**src/rtl/nanolab_serial_pkg.sv**
```systemverilog
// Shared constants for the serial word transmitter.
//   DEFAULT_DATA_W : default frame width in bits
//   ST_*           : 3-bit binary encodings of the transmit FSM states
package nanolab_serial_pkg;

   localparam int unsigned DEFAULT_DATA_W = 24;

   localparam logic [2:0] ST_IDLE  = 3'd0;
   localparam logic [2:0] ST_SETUP = 3'd1;
   localparam logic [2:0] ST_SHIFT = 3'd2;
   localparam logic [2:0] ST_HOLD  = 3'd3;
   localparam logic [2:0] ST_DONE  = 3'd4;

endpackage : nanolab_serial_pkg

```
**src/rtl/edge_det.sv**
```systemverilog
// Registered edge detector for a square wave that already lives in the clk domain.
// Ports:
//   clk, reset  : system clock, asynchronous active-high reset
//   sig_i       : square wave to watch (registered upstream)
//   rise_c_o    : high for one cycle after sig_i goes 0->1
//   fall_c_o    : high for one cycle after sig_i goes 1->0
module edge_det (
   input  logic clk,
   input  logic reset,
   input  logic sig_i,
   output logic rise_c_o,
   output logic fall_c_o
);

   logic sig_q;

   // One-cycle history of the input.
   always_ff @(posedge clk or posedge reset) begin
      if (reset) begin
         sig_q <= 1'b0;
      end else begin
         sig_q <= sig_i;
      end
   end

   // sig_i is itself a flop output, so these stay register-to-register paths.
   assign rise_c_o = sig_i & ~sig_q;
   assign fall_c_o = ~sig_i & sig_q;

endmodule : edge_det

```
**src/rtl/serial_word_tx.sv**
```systemverilog
// Serialises one parallel word into a cs_n/sclk/mosi frame, paced by the
// divided square wave div_clk. sclk follows div_clk edges; mosi changes on
// sclk fall so it is stable around every sclk rise.
// Ports:
//   clk, reset : system clock, asynchronous active-high reset
//   div_clk    : rate reference from the clock divider (clk domain)
//   start      : frame request, only honoured while idle
//   data_in    : word captured on acceptance
//   busy       : frame in progress (cycle after acceptance through done)
//   done       : one-cycle pulse at end of frame
//   cs_n       : chip select, active low
//   sclk       : serial clock, idles low
//   mosi       : serial data
module serial_word_tx
   import nanolab_serial_pkg::*;
#(
   parameter int unsigned DATA_W    = DEFAULT_DATA_W,
   parameter bit          MSB_FIRST = 1'b1
) (
   input  logic              clk,
   input  logic              reset,
   input  logic              div_clk,
   input  logic              start,
   input  logic [DATA_W-1:0] data_in,
   output logic              busy,
   output logic              done,
   output logic              cs_n,
   output logic              sclk,
   output logic              mosi
);

   localparam int unsigned CNT_W = $clog2(DATA_W + 1);
   // Bit position that is always the next one on the wire.
   localparam int unsigned LEAD  = MSB_FIRST ? DATA_W - 1 : 0;

   logic              rise_c;
   logic              fall_c;

   logic [2:0]        state_q,   state_d;
   logic [DATA_W-1:0] shreg_q,   shreg_d;
   logic [CNT_W-1:0]  bit_cnt_q, bit_cnt_d;
   logic              busy_q,    busy_d;
   logic              done_q,    done_d;
   logic              cs_n_q,    cs_n_d;
   logic              sclk_q,    sclk_d;
   logic              mosi_q,    mosi_d;
   logic [DATA_W-1:0] shreg_rot_c;

   // div_clk edge strobes.
   edge_det u_edge_det (
      .clk      (clk),
      .reset    (reset),
      .sig_i    (div_clk),
      .rise_c_o (rise_c),
      .fall_c_o (fall_c)
   );

   // Rotate rather than shift: the wrapped bit is never sent, and every
   // register bit stays in use for either bit order.
   assign shreg_rot_c = MSB_FIRST ? {shreg_q[DATA_W-2:0], shreg_q[DATA_W-1]}
                                  : {shreg_q[0], shreg_q[DATA_W-1:1]};

   // State and output registers.
   always_ff @(posedge clk or posedge reset) begin
      if (reset) begin
         state_q   <= ST_IDLE;
         shreg_q   <= '0;
         bit_cnt_q <= '0;
         busy_q    <= 1'b0;
         done_q    <= 1'b0;
         cs_n_q    <= 1'b1;
         sclk_q    <= 1'b0;
         mosi_q    <= 1'b0;
      end else begin
         state_q   <= state_d;
         shreg_q   <= shreg_d;
         bit_cnt_q <= bit_cnt_d;
         busy_q    <= busy_d;
         done_q    <= done_d;
         cs_n_q    <= cs_n_d;
         sclk_q    <= sclk_d;
         mosi_q    <= mosi_d;
      end
   end

   // Next-state and next-output logic.
   always_comb begin
      state_d   = state_q;
      shreg_d   = shreg_q;
      bit_cnt_d = bit_cnt_q;
      busy_d    = busy_q;
      done_d    = 1'b0;
      cs_n_d    = cs_n_q;
      sclk_d    = sclk_q;
      mosi_d    = mosi_q;

      case (state_q)
         ST_IDLE: begin
            if (start) begin
               shreg_d   = data_in;
               bit_cnt_d = CNT_W'(DATA_W);
               busy_d    = 1'b1;
               cs_n_d    = 1'b0;
               mosi_d    = data_in[LEAD];
               state_d   = ST_SETUP;
            end
         end

         // Waiting for a fall gives the first bit a half-period of setup.
         ST_SETUP: begin
            if (fall_c) begin
               state_d = ST_SHIFT;
            end
         end

         ST_SHIFT: begin
            if (rise_c) begin
               sclk_d = 1'b1;
               if (bit_cnt_q != '0) begin
                  bit_cnt_d = bit_cnt_q - CNT_W'(1);
               end
            end else if (fall_c) begin
               sclk_d = 1'b0;
               if (bit_cnt_q == '0) begin
                  state_d = ST_HOLD;
               end else begin
                  shreg_d = shreg_rot_c;
                  mosi_d  = shreg_rot_c[LEAD];
               end
            end
         end

         // Half-period of cs hold after the last sclk fall.
         ST_HOLD: begin
            if (rise_c) begin
               cs_n_d  = 1'b1;
               mosi_d  = 1'b0;
               done_d  = 1'b1;
               state_d = ST_DONE;
            end
         end

         ST_DONE: begin
            busy_d  = 1'b0;
            state_d = ST_IDLE;
         end

         default: begin
            busy_d  = 1'b0;
            cs_n_d  = 1'b1;
            sclk_d  = 1'b0;
            mosi_d  = 1'b0;
            state_d = ST_IDLE;
         end
      endcase
   end

   assign busy = busy_q;
   assign done = done_q;
   assign cs_n = cs_n_q;
   assign sclk = sclk_q;
   assign mosi = mosi_q;

endmodule : serial_word_tx

```
**config.mk**
```make
export PLATFORM = asap7
export DESIGN_NAME = serial_word_tx
export DESIGN_NICKNAME = d
export VERILOG_FILES = /design/src/rtl/nanolab_serial_pkg.sv /design/src/rtl/edge_det.sv /design/src/rtl/serial_word_tx.sv
export SDC_FILE = /design/constraint.sdc
export NUM_CORES = 1
export LEC_CHECK = 0
export ABC_AREA = 1
export BUFFER_PORTS_ARGS = -buffer_cell BUFx4_ASAP7_75t_R
export CAP_MARGIN = 40
export CELL_PAD_IN_SITES_DETAIL_PLACEMENT = 1
export CELL_PAD_IN_SITES_GLOBAL_PLACEMENT = 2
export CORE_MARGIN = 2.5
export CORE_UTILIZATION = 42
export CORNER = WC
export DETAILED_ROUTE_END_ITERATION = 8
export PLACE_DENSITY_LB_ADDON = 0.12
export SYNTH_ARGS = -nofsm -noshare
export SYNTH_HDL_FRONTEND = slang
export SYNTH_SLANG_ARGS = --single-unit
```
**constraint.sdc**
```tcl
# times in ps, capacitances in fF
create_clock -name clk -period 465 [get_ports clk]
set_input_delay 23.25 -clock clk [delete_from_list [all_inputs] [get_ports clk]]
set_output_delay 23.25 -clock clk [all_outputs]
set_load 5 [all_outputs]
```
# Word level (Yosys, flattened, before mapping)
# Index checks and enable logic that the tools add are counted.
[word_totals]
elab_cells = 79
ff_bits = 38
[op_classes]
n_eq_ne = 14
n_reduce_logical = 15
add_sub_neg = 1
muxes = 32
bitwise_logic = 8
[ops]
columns = ["operator", "n"]
rows = [
  ["24-bit 2-to-1 mux", 4],
  ["24-bit case mux with 2 select lines", 1],
  ["3-bit 2-to-1 mux", 6],
  ["2-bit inequality test (second input constant)", 9],
  ["5-bit 2-to-1 mux", 3],
  ["1-bit 2-to-1 mux", 12],
  ["3-bit case mux with 4 select lines", 1],
  ["6-bit AND reduction", 2],
  ["5-bit case mux with 2 select lines", 1],
  ["3-bit by 2-bit equality test with 1-bit output (second input constant)", 2],
  ["1-bit NOT", 6],
  ["3-bit OR reduction", 2],
  ["5-bit zero test", 1],
  ["5-bit AND reduction", 1],
  ["5-bit nonzero test", 1],
  ["5-bit by 1-bit subtractor with 5-bit output (second input constant)", 1],
  ["1-bit case mux with 2 select lines", 2],
  ["1-bit case mux with 4 select lines", 1],
  ["2-bit AND reduction", 2],
  ["4-bit AND reduction", 1],
  ["4-bit OR reduction", 1],
  ["3-bit by 1-bit equality test with 1-bit output (second input constant)", 1],
  ["3-bit equality test (second input constant)", 1],
  ["3-bit zero test", 1],
  ["6 further kinds", 7],
]

# Depth between registers and ports, before layout
# Gate-level depths: netlist (run 1).
[logic_depth]
ltp_word = 5
depth_mapped = 9
mapped_depth_nobuf = 7

# Modules after synthesis
# Synthesis (run 1) repeated with hierarchy kept, for this count alone.
[hier_totals]
cells_unflattened = 265
area_unflattened_um2 = 36.231
[by_module_without_submodules]
columns = ["mod", "area_each_um2", "cells_each", "n_inst", "seq_area_each_um2"]
rows = [
  ["serial_word_tx", 35.531, 260, 1, 14.026],
  ["edge_det", 0.700, 5, 1, 0.379],
]

# Least setup slack after synthesis (run 1)
# OpenSTA, ideal clock, no wires.
[synth_timing]
path_type = "register to register"
startpoint = "register state_q[0]"
endpoint = "register shreg_q[10]"
path_slack_ps = 66.7
path_stages_with_launch = 10
t_arrival_ps = 362.8
path_buffers = 4
required_ps = 429.5
path_cell_list = "DFFASRHQNx1 -> BUFx6f -> NAND2x2 -> BUFx12f -> NOR3x2 -> AOI21x1 -> BUFx6f -> BUFx12f -> NAND3x2 -> NAND2x2"
[synth_between]
elab_chain_len = 3
word_cells_on_any_way = 9
classes_between = "5 x eq/ne; 1 x mux; 3 x reduce/logical"
[synth_rtl]
columns = ["item", "line_no", "text"]
rows = [
  ["start: declaration", "serial_word_tx.sv:39", "logic [2:0] state_q, state_d;"],
  ["start signal: assignment", "serial_word_tx.sv:75", "state_q <= state_d;"],
  ["3-bit by 2-bit equality test with 1-bit output / 3-bit zero test (equally long branches)", "serial_word_tx.sv:97", "case (state_q)"],
  ["2-bit inequality test (no source line) / 2-bit nonzero test (equally long branches)", "n/a", ""],
  ["5-bit AND reduction (no source line)", "n/a", ""],
  ["end signal: assignment", "serial_word_tx.sv:76", "shreg_q <= shreg_d;"],
  ["end: declaration", "serial_word_tx.sv:40", "logic [DATA_W-1:0] shreg_q, shreg_d;"],
]
# Several ways; a longest one is shown, not always the timed one.
# A chain may end at the register's enable or synchronous reset.

# Worst setup path after layout (run 1)
[layout_timing]
startpoint = "register bit_cnt_q[0]"
endpoint = "register shreg_q[15]"
[layout_between]
elab_chain_len = 3
[layout_rtl]
columns = ["item", "line_no", "text"]
rows = [
  ["start: declaration", "serial_word_tx.sv:41", "logic [CNT_W-1:0] bit_cnt_q, bit_cnt_d;"],
  ["start signal: assignment", "serial_word_tx.sv:77", "bit_cnt_q <= bit_cnt_d;"],
  ["5-bit zero test", "serial_word_tx.sv:124", "if (bit_cnt_q == '0) begin"],
  ["2-bit inequality test (no source line)", "n/a", ""],
  ["5-bit AND reduction (no source line)", "n/a", ""],
]
# Every way passes these cells.

==> metrics, run 1 <==
fraction of power consumed by the clock network=0.058; routed len/inst=between 1.5 and 2 um; Slew Limit Fails=0; WHS=roughly 6.9 ps; CTS sink cnt=38; clk slew on worst S/H paths=around 53 ps; sw power=~330 uW; cell family with most CP delay=simple AND/OR/NAND/NOR gates; TritonCTS clock tree=done; RSZ-0062 raised after global routing=false; M2 wire length=316 um; Worst Path Buf+Inv=1; setup TNS=0 ps; clk buf depth=2; ANT cells=0; Final Critical Period=between 400 and 500 ps; Final Hold Vio Count=0; Worst Setup End Kind=flip-flop; switching portion of total power=0.5265; CP max stage cell=DFFASRHQNx1; #FFs+latches synth=38; Layout area overhead=15.34%; final setup fails=0; top-area cell type share of the netlist area=0.3294; period utilization=0.9269; Post-Synthesis Cells=275; largest family of logic cells by synthesized area=simple AND/OR/NAND/NOR gates; Initial DRC Count=37; WP data arrival=485 ps; area share of fa/ha/maj cells after synthesis=0; placed cells=a little over 400; syn avg cell area=0.1590 um^2; post-cts resize count=0; pin count of the biggest net entering global routing=30; Vias/cell=roughly 6.2; top cells by count, synth=OAI21x1 (55), DFFASRHQNx1 (38), AO21x1 (29), NAND2x2 (22); Detailed Place HPWL=602.4 um; Overall Power=630.3 uW; GRT Util Overall=0.04379; max-cap violation count=0; status=finished clean; TritonCTS Buffers=5; total number of vias=2630; CP cell instances=NAND2x1 > NOR3x1 > AOI21x1 > BUFx6f > NAND3x2 > NAND2x2; Skew-Pair Late Insertion Delay=roughly 80 ps; DRT Pass-1 Iters=2; M4 WL=around 52 um; Synth area leader=DFFASRHQNx1; first-pass GRT wire length=1325 um; Post-Layout Cell Count=~430; clk_skew=between 7 and 8 ps; Max Clock Freq=between 2000 and 2500 MHz; power density cells=12500 nW/um^2; # fillers=649; post-synthesis compound-gate area fraction=0.2357; crit path kind=flip-flop to flip-flop; antenna-violating nets left=0; Internal=298.0 uW; Crit path largest cell delay=121 ps; critical path required time=519 ps; critical path peak fanout=29; Gate power share=0.713; routed wire length=between 700 and 800 um; critical path launch point type=flip-flop; share of cells above drive strength 1=0.3276; Async SR Flop Fraction=1.000; simple logic cell fraction of the synthesized area=0.3518; Port Buffers=32; worst IR drop on VDD=4.062 mV; Remaining DRCs=0; Sequential Power Share=0.229; P_leak=420.5 nW; grt ovf=0; CTS H-Tree Depth=2; Ports=33; GPL Wtd Cong=about 0.53; clock root cell=BUFx2; Synth Flop Type=DFFASRHQNx1; uppermost routed layer=M5; Synth area leaders=DFFASRHQNx1 (33%), OAI21x1 (15%), NAND3x2 (13%); Core Region=just over 100 um^2; Mapped Area=43.73 um^2; register area share after synthesis=0.3294; M3 wire length=391 um; Post-Route Utilization=0.4973; top-count cell post-synth=OAI21x1; Synth cell types=26; Die ar.=231.1 um^2; Slew @ Worst Pin=a little under 200 ps; Die Y=about 15 um; Initial Utilization=0.4311; vias in the first global route=between 2000 and 3000; site row count=37; yosys warns=1; relative slew slack=0.3923; xor-xnor portion of the synthesized cell area=0; Die Width=15.20 um; worst hold path class=input port to flip-flop; Final nets=~380
[power groups by stage]
stage | sequential, mW | clock (mW) | combinational (mW)
final | 0.145 | 0.0365 | 0.449
after global routing | 0.148 | 0.0393 | 0.474
after CTS | 0.145 | 0.0368 | 0.455
after detailed placement | 0.147 | 0 | 0.453
after global placement | 0.147 | 0 | 0.449
after floorplan | 0.144 | 0 | 0.432
[worst register-to-register path: stages, from the launching register on]
cell and delay, ps:
DFFASRHQNx1 121, NAND2x1 62, NOR3x1 36, AOI21x1 38
BUFx6f 80, NAND3x2 44, NAND2x2 23
[final timing paths]
| check | end | cells after the start | slack, ps | from |
|---|---|---|---|---|
| worst max register to register | shreg_q[15] | 6 | 34 | bit_cnt_q[0] |
| min in group asynchronous | done | 3 | 17 | reset |
| max in group asynchronous | shreg_q[10] | 4 | 305 | reset |
| worst min register to register | sclk | 1 | 85 | sclk |
| worst min-delay path | shreg_q[2] | 5 | 7 | data_in[2] |
| worst max-delay path | shreg_q[15] | 6 | 34 | bit_cnt_q[0] |
[final cells by class]
type	instances	area (um^2)	area share
clock buffer	7	0.5103	0.01012
inverter	18	0.8165	0.01619
multi-input combinational	196	25.69	0.5094
sequential	38	14.41	0.2856
tap	74	2.158	0.04279
tie	38	1.662	0.03296
timing repair buffer	54	5.190	0.1029
[layer usage]
| metal | track usage | up-vias |
|---|---|---|
| M3 | 0.08521 | 72 |
| M6 | 0 | 0 |
| M7 | 0 | - |
| M1 | - | 1011 |
| M5 | 0.01389 | 0 |
| M4 | 0.01739 | 27 |
| M2 | 0.09713 | 1520 |
[timing repair]
item	CTS	global route
endpoints found under the hold margin	27	0
hold buffers	5	0
setup buffers	0	0
[stage by stage]
stage,area [um^2],setup slack (ps)
2_1_floorplan,45.34,66.70
3_5_place_dp,49.56,39.76
4_1_cts,50.43,33.35
5_1_grt,50.43,10.65
6_report,50.43,33.98
3_3_place_gp,49.56,44.49
[placed cells by master, fill, tap and decap left out, drive strengths merged]
cell type and instances:
AND2 3, AND3 1, AO21 29, AO32 1
AOI21 5, BUF 61, DFFASRHQN 38, INV 18
NAND2 42, NAND3 32, NOR2 19, NOR3 2
OA21 5, OAI21 55, OAI22 1, OR3 1
TIEHI 38
[cell families (layout without fill, tap and decap cells)]
| kind of cell | after synthesis | after routing |
|---|---|---|
| AO/OA/AOI/OAI | 96 | 96 |
| buffers and inverters | 40 | 79 |
| flip-flops | 38 | 38 |
| other | 1 | 38 |
| AND/OR/NAND/NOR | 100 | 100 |
[registers in the layout (all words and copies together), names as in the netlist]
signal and count:
shreg_q 24, bit_cnt_q 5, state_q 3, busy 1, cs_n 1, done 1, mosi 1, sclk 1
u_edge_det.sig_q 1
(Power assumes the default switching activity.)
==> run 2: changes to the inputs <==
Settings changed: CORE_UTILIZATION 42 to 43, CTS_BUF_LIST set to BUFx8_ASAP7_75t_R.
Clock period 465 ps to 520 ps, I/O delays scaled along.
==> metrics, run 2 (synthesis gave the netlist of run 1 again) <==
commonest non-fill, non-tap cell in the layout=OAI21x1; GPL Wtd Cong=0.5251; routed wire length=784 um; Largest Register=shreg_q; Post-Layout Cell Count=417; Slew Limit Fails=0; TritonCTS clock tree=done; max-cap violation count=0; GRT Util Overall=0.04348; placed cells=slightly above 400; relative slew slack=0.3044; critical path required time=560 ps; routed len/inst=1.880 um; Max Clock Freq=2115 MHz; max FFs per register=24; Detailed Place HPWL=587.4 um; Crit path largest cell delay=108 ps; CP cell instances=NAND2x2 > NOR2x2 > AOI21x1 > BUFx5 > NAND3x2 > NAND2x2; Skew-Pair Late Insertion Delay=68 ps; Port Buffers=32; Final Hold Vio Count=0; critical path peak fanout=23; share of cells above drive strength 1=0.3159; # fillers=631; clk slew on worst S/H paths=25 ps; clk_skew=around 3.4 ps; RSZ-0062 raised after global routing=false; ANT cells=0; Initial Utilization=0.4479; TritonCTS Buffers=5; vias in the first global route=2530; period utilization=0.9092; antenna-violating nets left=0; commonest non-fill, non-tap cells in the layout=OAI21x1 (55), DFFASRHQNx1 (38), TIEHIx1 (38); site row count=36; crit path kind=flip-flop to flip-flop; Final Critical Period=472.8 ps; Slew @ Worst Pin=222.6 ps; P_leak=423.4 nW; Remaining DRCs=0; Vias/cell=6.221; Initial DRC Count=49; worst hold path class=input port to flip-flop; Worst Setup End Kind=flip-flop; Post-Route Utilization=0.5157; DRT Pass-1 Iters=2; WP data arrival=approximately 510 ps; Final Cell Area=50.34 um^2; CP max stage cell=DFFASRHQNx1; clk buf depth=2; final setup fails=0; Final nets=372; Die Y=15.08 um; WHS=between 15 and 20 ps; CTS sink cnt=38; Die ar.=227.5 um^2; worst IR drop on VDD=3.442 mV; pin count of the biggest net entering global routing=27; Die Width=15.08 um; Ports=33; largest registers=shreg_q: 24 flops, bit_cnt_q: 5 flops, state_q: 3 flops; total number of vias=2594; status=finished clean; worst slack, placed=51.15 ps; Core Region=97.63 um^2; worst setup margin=47.23 ps; DP Area=49.13 um^2; setup TNS=0 ps; post-CTS setup buffers=0; grt ovf=0; clock root cell=BUFx8; first-pass GRT wire length=1308 um; power density cells=11470 nW/um^2; CTS H-Tree Depth=2; critical path launch point type=flip-flop; Overall Power=577.4 uW; Layout area overhead=15.14%; most used cell, CP=NAND2x2
## run 2: cell count changes in the layout (fill, tap and decap cells not counted)
cell	before	now
BUFx2	21	10
BUFx8	0	5
BUFx3	4	1
INVx2	2	4
BUFx5	1	2
BUFx6f	3	2
INVx3	0	1
## run 2: cell type report
class | count | area [um^2] | area share
multi-input cells | 196 | 25.69 | 0.5103
flip-flops and latches | 38 | 14.41 | 0.2861
repair buffers | 47 | 4.607 | 0.09151
well taps | 72 | 2.100 | 0.04170
tie cells | 38 | 1.662 | 0.03301
clock buffers | 5 | 0.8748 | 0.01738
inverters | 18 | 0.8165 | 0.01622
clock inverters | 3 | 0.1895 | 0.003765
## run 2: layer usage
layer  routed length [um]  vias up  track usage
M1                      -      999            -
M2                    313     1488      0.09750
M3                    391       83      0.08544
M4                     52       24      0.01554
M5                     26        0      0.01265
M6                      0        0            0
M7                      0        -            0
## run 2: power breakdown
| group | leakage (nW) | internal [mW] | total [mW] | switching [mW] |
|---|---|---|---|---|
| combinational | 318 | 0.144 | 0.396 | 0.252 |
| clock | 19.0 | 0.0270 | 0.0514 | 0.0244 |
| sequential | 86.1 | 0.108 | 0.130 | 0.0214 |
| total | 423 | 0.279 | 0.577 | 0.298 |
## run 2: path summary, 6_finish.rpt
kind / startpoint / end / slack, ps / cells after the start
setup / recovery: state_q[2] / shreg_q[18] / 47 / 6
hold / removal: start / busy / 15 / 2
setup reg to reg: state_q[2] / shreg_q[18] / 47 / 6
hold reg to reg: sclk / sclk / 85 / 1
max in group asynchronous: reset / shreg_q[23] / 360 / 3
min in group asynchronous: reset / done / 18 / 2
## run 2: critical path, delay by kind of cell, from the launching register on
family	cells	cell delay, ps
and+or+nand+nor	4	200
DFF	1	108
buffers and inverters	1	80
AOI/OAI and AO/OA	1	32
## run 2: repair_timing
| item | in CTS | in global routing |
|---|---|---|
| gates resized for setup | 0 | 0 |
| hold endpoints to repair | 1 | 0 |
| hold buffers | 2 | 0 |
==> run 3: changes to the inputs <==
Clock period 520 ps to 580 ps, I/O delays scaled along.
==> metrics, run 3 (synthesis gave the netlist of run 1 again) <==
final setup fails=0; WHS=7.232 ps; share of cells above drive strength 1=0.3070; placed cells=404; first-pass GRT wire length=approximately 1300 um; setup TNS=0 ps; CTS sink cnt=38; register area=around 14 um^2; Max Clock Freq=2000 MHz; Initial Utilization=0.4479; WP data arrival=536 ps; reg-to-reg slack, setup=80 ps; clock root cell=BUFx8; Sequential Power Share=0.229; clk_skew=4.471 ps; M3 wire length=363 um; antenna-violating nets left=0; worst setup margin=approximately 80 ps; Detailed Place HPWL=588.5 um; Layout area overhead=14.77%; worst hold path class=input port to async pin; sw power=266.7 uW; FF-to-FF End=shreg_q[23]; status=finished clean; commonest non-fill, non-tap cell in the layout=OAI21x1; Gate power share=0.677; Die ar.=between 200 and 250 um^2; routed wire length=779 um; period utilization=0.8620; Ports=33; worst slack, placed=80.78 ps; Core Region=just under 100 um^2; clk slew on worst S/H paths=25 ps; power density cells=10370 nW/um^2; ANT cells=0; Die Width=~15 um; RSZ-0062 raised after global routing=false; Slew @ Worst Pin=234.0 ps; fraction of power consumed by the clock network=0.094; Slew Limit Fails=0; P_leak=between 400 and 500 nW; vias in the first global route=around 2500; Initial DRC Count=74; pin count of the biggest net entering global routing=30; TritonCTS clock tree=done; Skew-Pair Late Insertion Delay=68 ps; critical path required time=just over 600 ps; max FFs per register=24; TritonCTS Buffers=5; Overall Power=520.3 uW; Internal=~250 uW; site row count=36; M4 WL=between 50 and 60 um; Worst Setup End Kind=flip-flop; Post-Layout Cell Count=414; Port Buffers=32; Die Y=15.08 um; Largest Register=shreg_q; Remaining DRCs=0; crit path kind=flip-flop to flip-flop; CTS H-Tree Depth=2; max-cap violation count=0; footprint of the multi-input gates=25.69 um^2; worst r2r path cells=6; commonest non-fill, non-tap cells in the layout=OAI21x1 (55), DFFASRHQNx1 (38), TIEHIx1 (38); M2 wire length=between 300 and 400 um; post-cts resize count=0; Final Critical Period=between 400 and 500 ps; DRT Pass-1 Iters=3; critical path launch point type=flip-flop; Vias/cell=6.222; relative slew slack=0.2687; critical path peak fanout=13; total number of vias=2576; worst IR drop on VDD=2.967 mV; grt ovf=0; # fillers=635; Final Hold Vio Count=0; reg2reg start=state_q[2]; routed len/inst=about 1.9 um; switching portion of total power=0.5126; GPL Wtd Cong=0.5289; clk buf depth=2; GRT Util Overall=0.04321; Final nets=369; largest registers=shreg_q: 24 flops, bit_cnt_q: 5 flops, state_q: 3 flops
-- run 3: changes by cell type in the layout (fill, tap and decap cells not counted), sizes merged --
cell and delta:
BUF -2, INV -1
-- run 3: layout make-up --
type                       count  area share
inverter                      18     0.01627
clock buffer                   6     0.02092
sequential                    38      0.2870
multi-input combinational    196      0.5119
clock inverter                 2    0.002034
tap                           72     0.04184
tie                           38     0.03312
timing repair buffer          44     0.08687
-- run 3: power by group through the flow --
stage	Clock [mW]	Sequential [mW]	Combinational (mW)
after floorplan	0	0.115	0.347
after global placement	0	0.120	0.352
after detailed placement	0	0.121	0.355
after CTS	0.0502	0.120	0.356
after global routing	0.0522	0.121	0.372
final	0.0491	0.119	0.352
-- run 3: worst max-delay path, stage by stage, from the launching register on --
cell and delay (ps):
DFFASRHQNx1 136, NAND2x2 65, NOR2x2 53, AOI21x1 67
BUFx3 81, NAND3x1 33, NAND2x1 29
-- run 3: metal layers --
layer / vias up / share of wire / GRT usage
M7: - / 0 / 0
M6: 0 / 0 / 0
M5: 0 / 0.032 / 0.01072
M4: 19 / 0.068 / 0.01467
M3: 92 / 0.47 / 0.07905
M2: 1471 / 0.43 / 0.1059
M1: 994 / - / -
-- run 3: what timing repair did --
action / in CTS / in global routing
hold buffers: 1 / 1
endpoints found under the hold margin: 1 / 1
setup buffers: 0 / 0
-- run 3: how the worst max path moves through the flow --
stage | startpoint | to | slack, ps | cells past startpoint
2_1_floorplan | state_q[0] | shreg_q[10] | 182 | 9
3_3_place_gp | state_q[0] | shreg_q[23] | 89 | 6
3_5_place_dp | state_q[2] | shreg_q[23] | 81 | 6
4_1_cts | state_q[2] | shreg_q[23] | 78 | 6
5_1_grt | state_q[2] | shreg_q[23] | 59 | 6
6_report | state_q[2] | shreg_q[23] | 80 | 6
-- run 3: stage by stage --
stage | area, um^2 | util
3_5_place_dp | 48.89 | 0.5007
2_1_floorplan | 45.34 | -
4_1_cts | 50.11 | 0.5133
3_3_place_gp | 48.89 | 0.5007
5_1_grt | 50.18 | 0.5140
6_report | 50.18 | 0.5140
